### config.mk
export PLATFORM = asap7
export DESIGN_NAME = ddr2_sdram_ex_exp_lane
export DESIGN_NICKNAME = d
export VERILOG_FILES = /design/src/rtl/ddr2_sdram_ex_lfsr_checker_pkg.sv /design/src/rtl/ddr2_sdram_ex_exp_lane.sv
export SDC_FILE = /design/constraint.sdc
export NUM_CORES = 1
export LEC_CHECK = 0
export BUFFER_PORTS_ARGS = -buffer_cell BUFx3_ASAP7_75t_R
export CORE_AREA = 1.5 1.5 5.6 5.8
export CORNER = WC
export DETAILED_ROUTE_END_ITERATION = 10
export DIE_AREA = 0 0 7.1 7.3
export GPL_TIMING_DRIVEN = 0
export SETUP_SLACK_MARGIN = 20.0
export SLEW_MARGIN = 40
export SYNTH_ARGS = -nofsm -noshare
export SYNTH_HDL_FRONTEND = slang
export SYNTH_SLANG_ARGS = --single-unit
### constraint.sdc
# times in ps, capacitances in fF
create_clock -name clk -period 253 [get_ports clk]
set_input_delay 12.65 -clock clk [delete_from_list [all_inputs] [get_ports clk]]
set_output_delay 12.65 -clock clk [all_outputs]
set_load 5 [all_outputs]
### src/rtl/ddr2_sdram_ex_lfsr_checker_pkg.sv
// ddr2_sdram_ex_lfsr_checker_pkg: shared lane width, LFSR taps, checker FSM states and LFSR step.
package ddr2_sdram_ex_lfsr_checker_pkg;
  localparam int LANE_W = 8;
  localparam logic [LANE_W-1:0] TAP_MASK = 8'h1D;
  typedef enum logic [1:0] {IDLE, CHECK, FIN} state_t;
  function automatic logic [LANE_W-1:0] lfsr_step(input logic [LANE_W-1:0] c);
    return {c[LANE_W-2:0], 1'b0} ^ (c[LANE_W-1] ? TAP_MASK : '0);
  endfunction
endpackage

### src/rtl/ddr2_sdram_ex_exp_lane.sv
// ddr2_sdram_ex_exp_lane: one byte lane of expected read data, an x^8+x^4+x^3+x^2+1 LFSR.
module ddr2_sdram_ex_exp_lane
  import ddr2_sdram_ex_lfsr_checker_pkg::*;
#(
  parameter logic [LANE_W-1:0] SEED = '0
) (
  input  logic              clk,
  input  logic              reset_n,
  input  logic              load,
  input  logic              advance,
  output logic [LANE_W-1:0] data
);
  logic [LANE_W-1:0] data_q, data_d;
  always_comb data_d = load ? SEED : advance ? lfsr_step(data_q) : data_q;
  always_ff @(posedge clk or negedge reset_n)
    if (!reset_n) data_q <= SEED;
    else data_q <= data_d;
  assign data = data_q;
endmodule

==> metrics <==
routed vias 434; Max Cap Viol 0; ys async rst share 100%; total CTS buffers 3; ant diodes 0; IO Count 12; clock network fraction of total power roughly 29%; die width 7.10 um; grt total ovfl 0; dominant cell type by area after synthesis DFFASRHQNx1; switch share 33.5%; Reg clk slew, reported paths 24 ps; Hold Violations, Final 0; period utilization 96.2%; Net Sw Power between 0.02 and 0.025 mW; Peak Freq 4110 MHz; final setup fails 0; Synth top cells by count INVx1 (10), DFFASRHQNx1 (8), OA21x2 (6); I/O Buffers 11; Leakage 114 nW; measured slew at the worst slew-check pin 72.6 ps; area of the core 16.4 sq um; HP Class input pin to async pin; Initial DRC Count 6; CP arrival between 200 and 250 ps; gpl congestion 0.485; max-slew violations 0; 1st-pass router iterations 2; Yosys Warn Count 1; Startpoint Class flip-flop; Comb pwr share 34.9%; Core Rows 15; CTS sink cnt 8; Reg power frac a little over a third; pin count of the biggest net entering global routing 11; RSZ-0062 raised after global routing true; Internal 0.0440 mW; Setup TNS Final 0 ps; Setup CP Type flip-flop to output port; Post-Synthesis Cells 44; dominant synthesized flop cell DFFASRHQNx1; post-synthesis sequential area ratio 48.8%; Power Dens Cells 7080 mW/mm^2; # nets final 74; Initial Util 37.9%; GR Util All Layers 3.01%; WHS 19.8 ps; Final Skew between 3 and 4 ps; later-pin clock latency in the skew report 55 ps; DR DRC count 0; DR vias/cell 4.43; outcome finished clean; minimum clock period 243 ps; H-tree level count 1; Slew HR 77.3%; synthesized area about 6.2 sq um; Worst VDD drop ~1.9 mV; Distinct cells, synth 9; DRT Wirelength between 100 and 150 um; crit path capture type output port; placed wire-length estimate 86.3 um; Avg Cell Area, Syn 0.141 sq um; count leader, synth INVx1; required time of the worst setup path 240 ps; vias in the first global route between 400 and 500; global-route wire length before repair roughly 190 um; Die Area 51.8 sq um; max FFs per register 8; Clock Tree Root BUFx2; DR WL/cell ~1.2 um; Chip Height approximately 7.3 um; post-route ant nets 0; crit path max fanout 5; maximum root-to-sink buffer count 2; TritonCTS clock tree done; Synth top area share 48.8%; #FFs+latches synth 8; top cells by area, synth DFFASRHQNx1 (49%), OA21x2 (9.9%), OA211x2 (9.4%); area grow syn2layout 50.7%; share of layout cells above drive strength 1 66.2%
-- metal layers --
layer / global-route usage (%) / vias up / routed length, um
M7: 0 / - / 0
M5: 1.78 / 0 / 7
M6: 0 / 0 / 0
M1: - / 171 / -
M2: 4.95 / 229 / 40
M3: 6.37 / 23 / 57
M4: 1.62 / 11 / 9
-- kinds of logic after synthesis --
kind of cell	share of synthesized area, %
xor gates and xnor gates	7.75
other	0.704
buffers and inverters	16.4
DFF	48.8
and+or+nand+nor	7.04
AOI/OAI and AO/OA	19.2
-- worst paths after layout --
check	start	slack, ps	end	depth (start not counted)
max	data[7]	10	data[7]	3
min	reset_n	20	data[4]	4
max reg2reg	data[7]	14	data[2]	3
min reg2reg	data[0]	135	data[0]	2
max in group asynchronous	reset_n	212	data[1]	4
min in group clk	advance	22	data[7]	3
-- critical path: stages (launching register included) --
cell and delay (ps):
DFFASRHQNx1 86, BUFx3 42, INVx2 17, BUFx6f 29
-- what timing repair did --
action,4_1_cts,5_1_grt
setup endpoints to repair,10,12
setup buffers,1,1
endpoints found under the hold margin,8,0
hold buffers,3,0
resized for setup,8,6
pin swaps,4,2
-- final cells by class --
type,count,area (sq um)
Tap cell,30,0.875
Multi-Input combinational cell,19,2.11
Inverter,10,0.554
Fill cell,87,7.04
Sequential cell,8,3.03
Tie cell,8,0.350
Buffer,4,0.467
Clock buffer,3,0.219
Timing Repair Buffer,16,1.75
-- power by group through the flow --
stage	Sequential [mW]	Clock (mW)	Combinational, mW
floorplan	0.0245	0	0.0146
global placement	0.0248	0	0.0200
detailed placement	0.0248	0	0.0201
CTS	0.0239	0.0195	0.0221
global route	0.0240	0.0211	0.0242
finish	0.0239	0.0192	0.0232
-- cells in the final DEF (no fill, tap or decap), drive strengths merged --
master,instances
BUF,23
INV,10
DFFASRHQN,8
TIEHI,8
OA21,6
NAND2,5
OA211,5
XOR2,3
-- through the flow --
stage               setup slack (ps)  cell area [sq um]  util (%)  power (mW)  std cells
global route                   0.497               9.36      57.1      0.0693         98
CTS                             8.27               9.11      55.6      0.0656         97
floorplan                      -12.2               6.68         -      0.0391         51
global placement               -2.28               8.51      51.9      0.0448         92
detailed placement             -1.16               8.51      51.9      0.0449         92
finish                          9.68               9.36      57.1      0.0663         98
(Power assumes the default switching activity.)
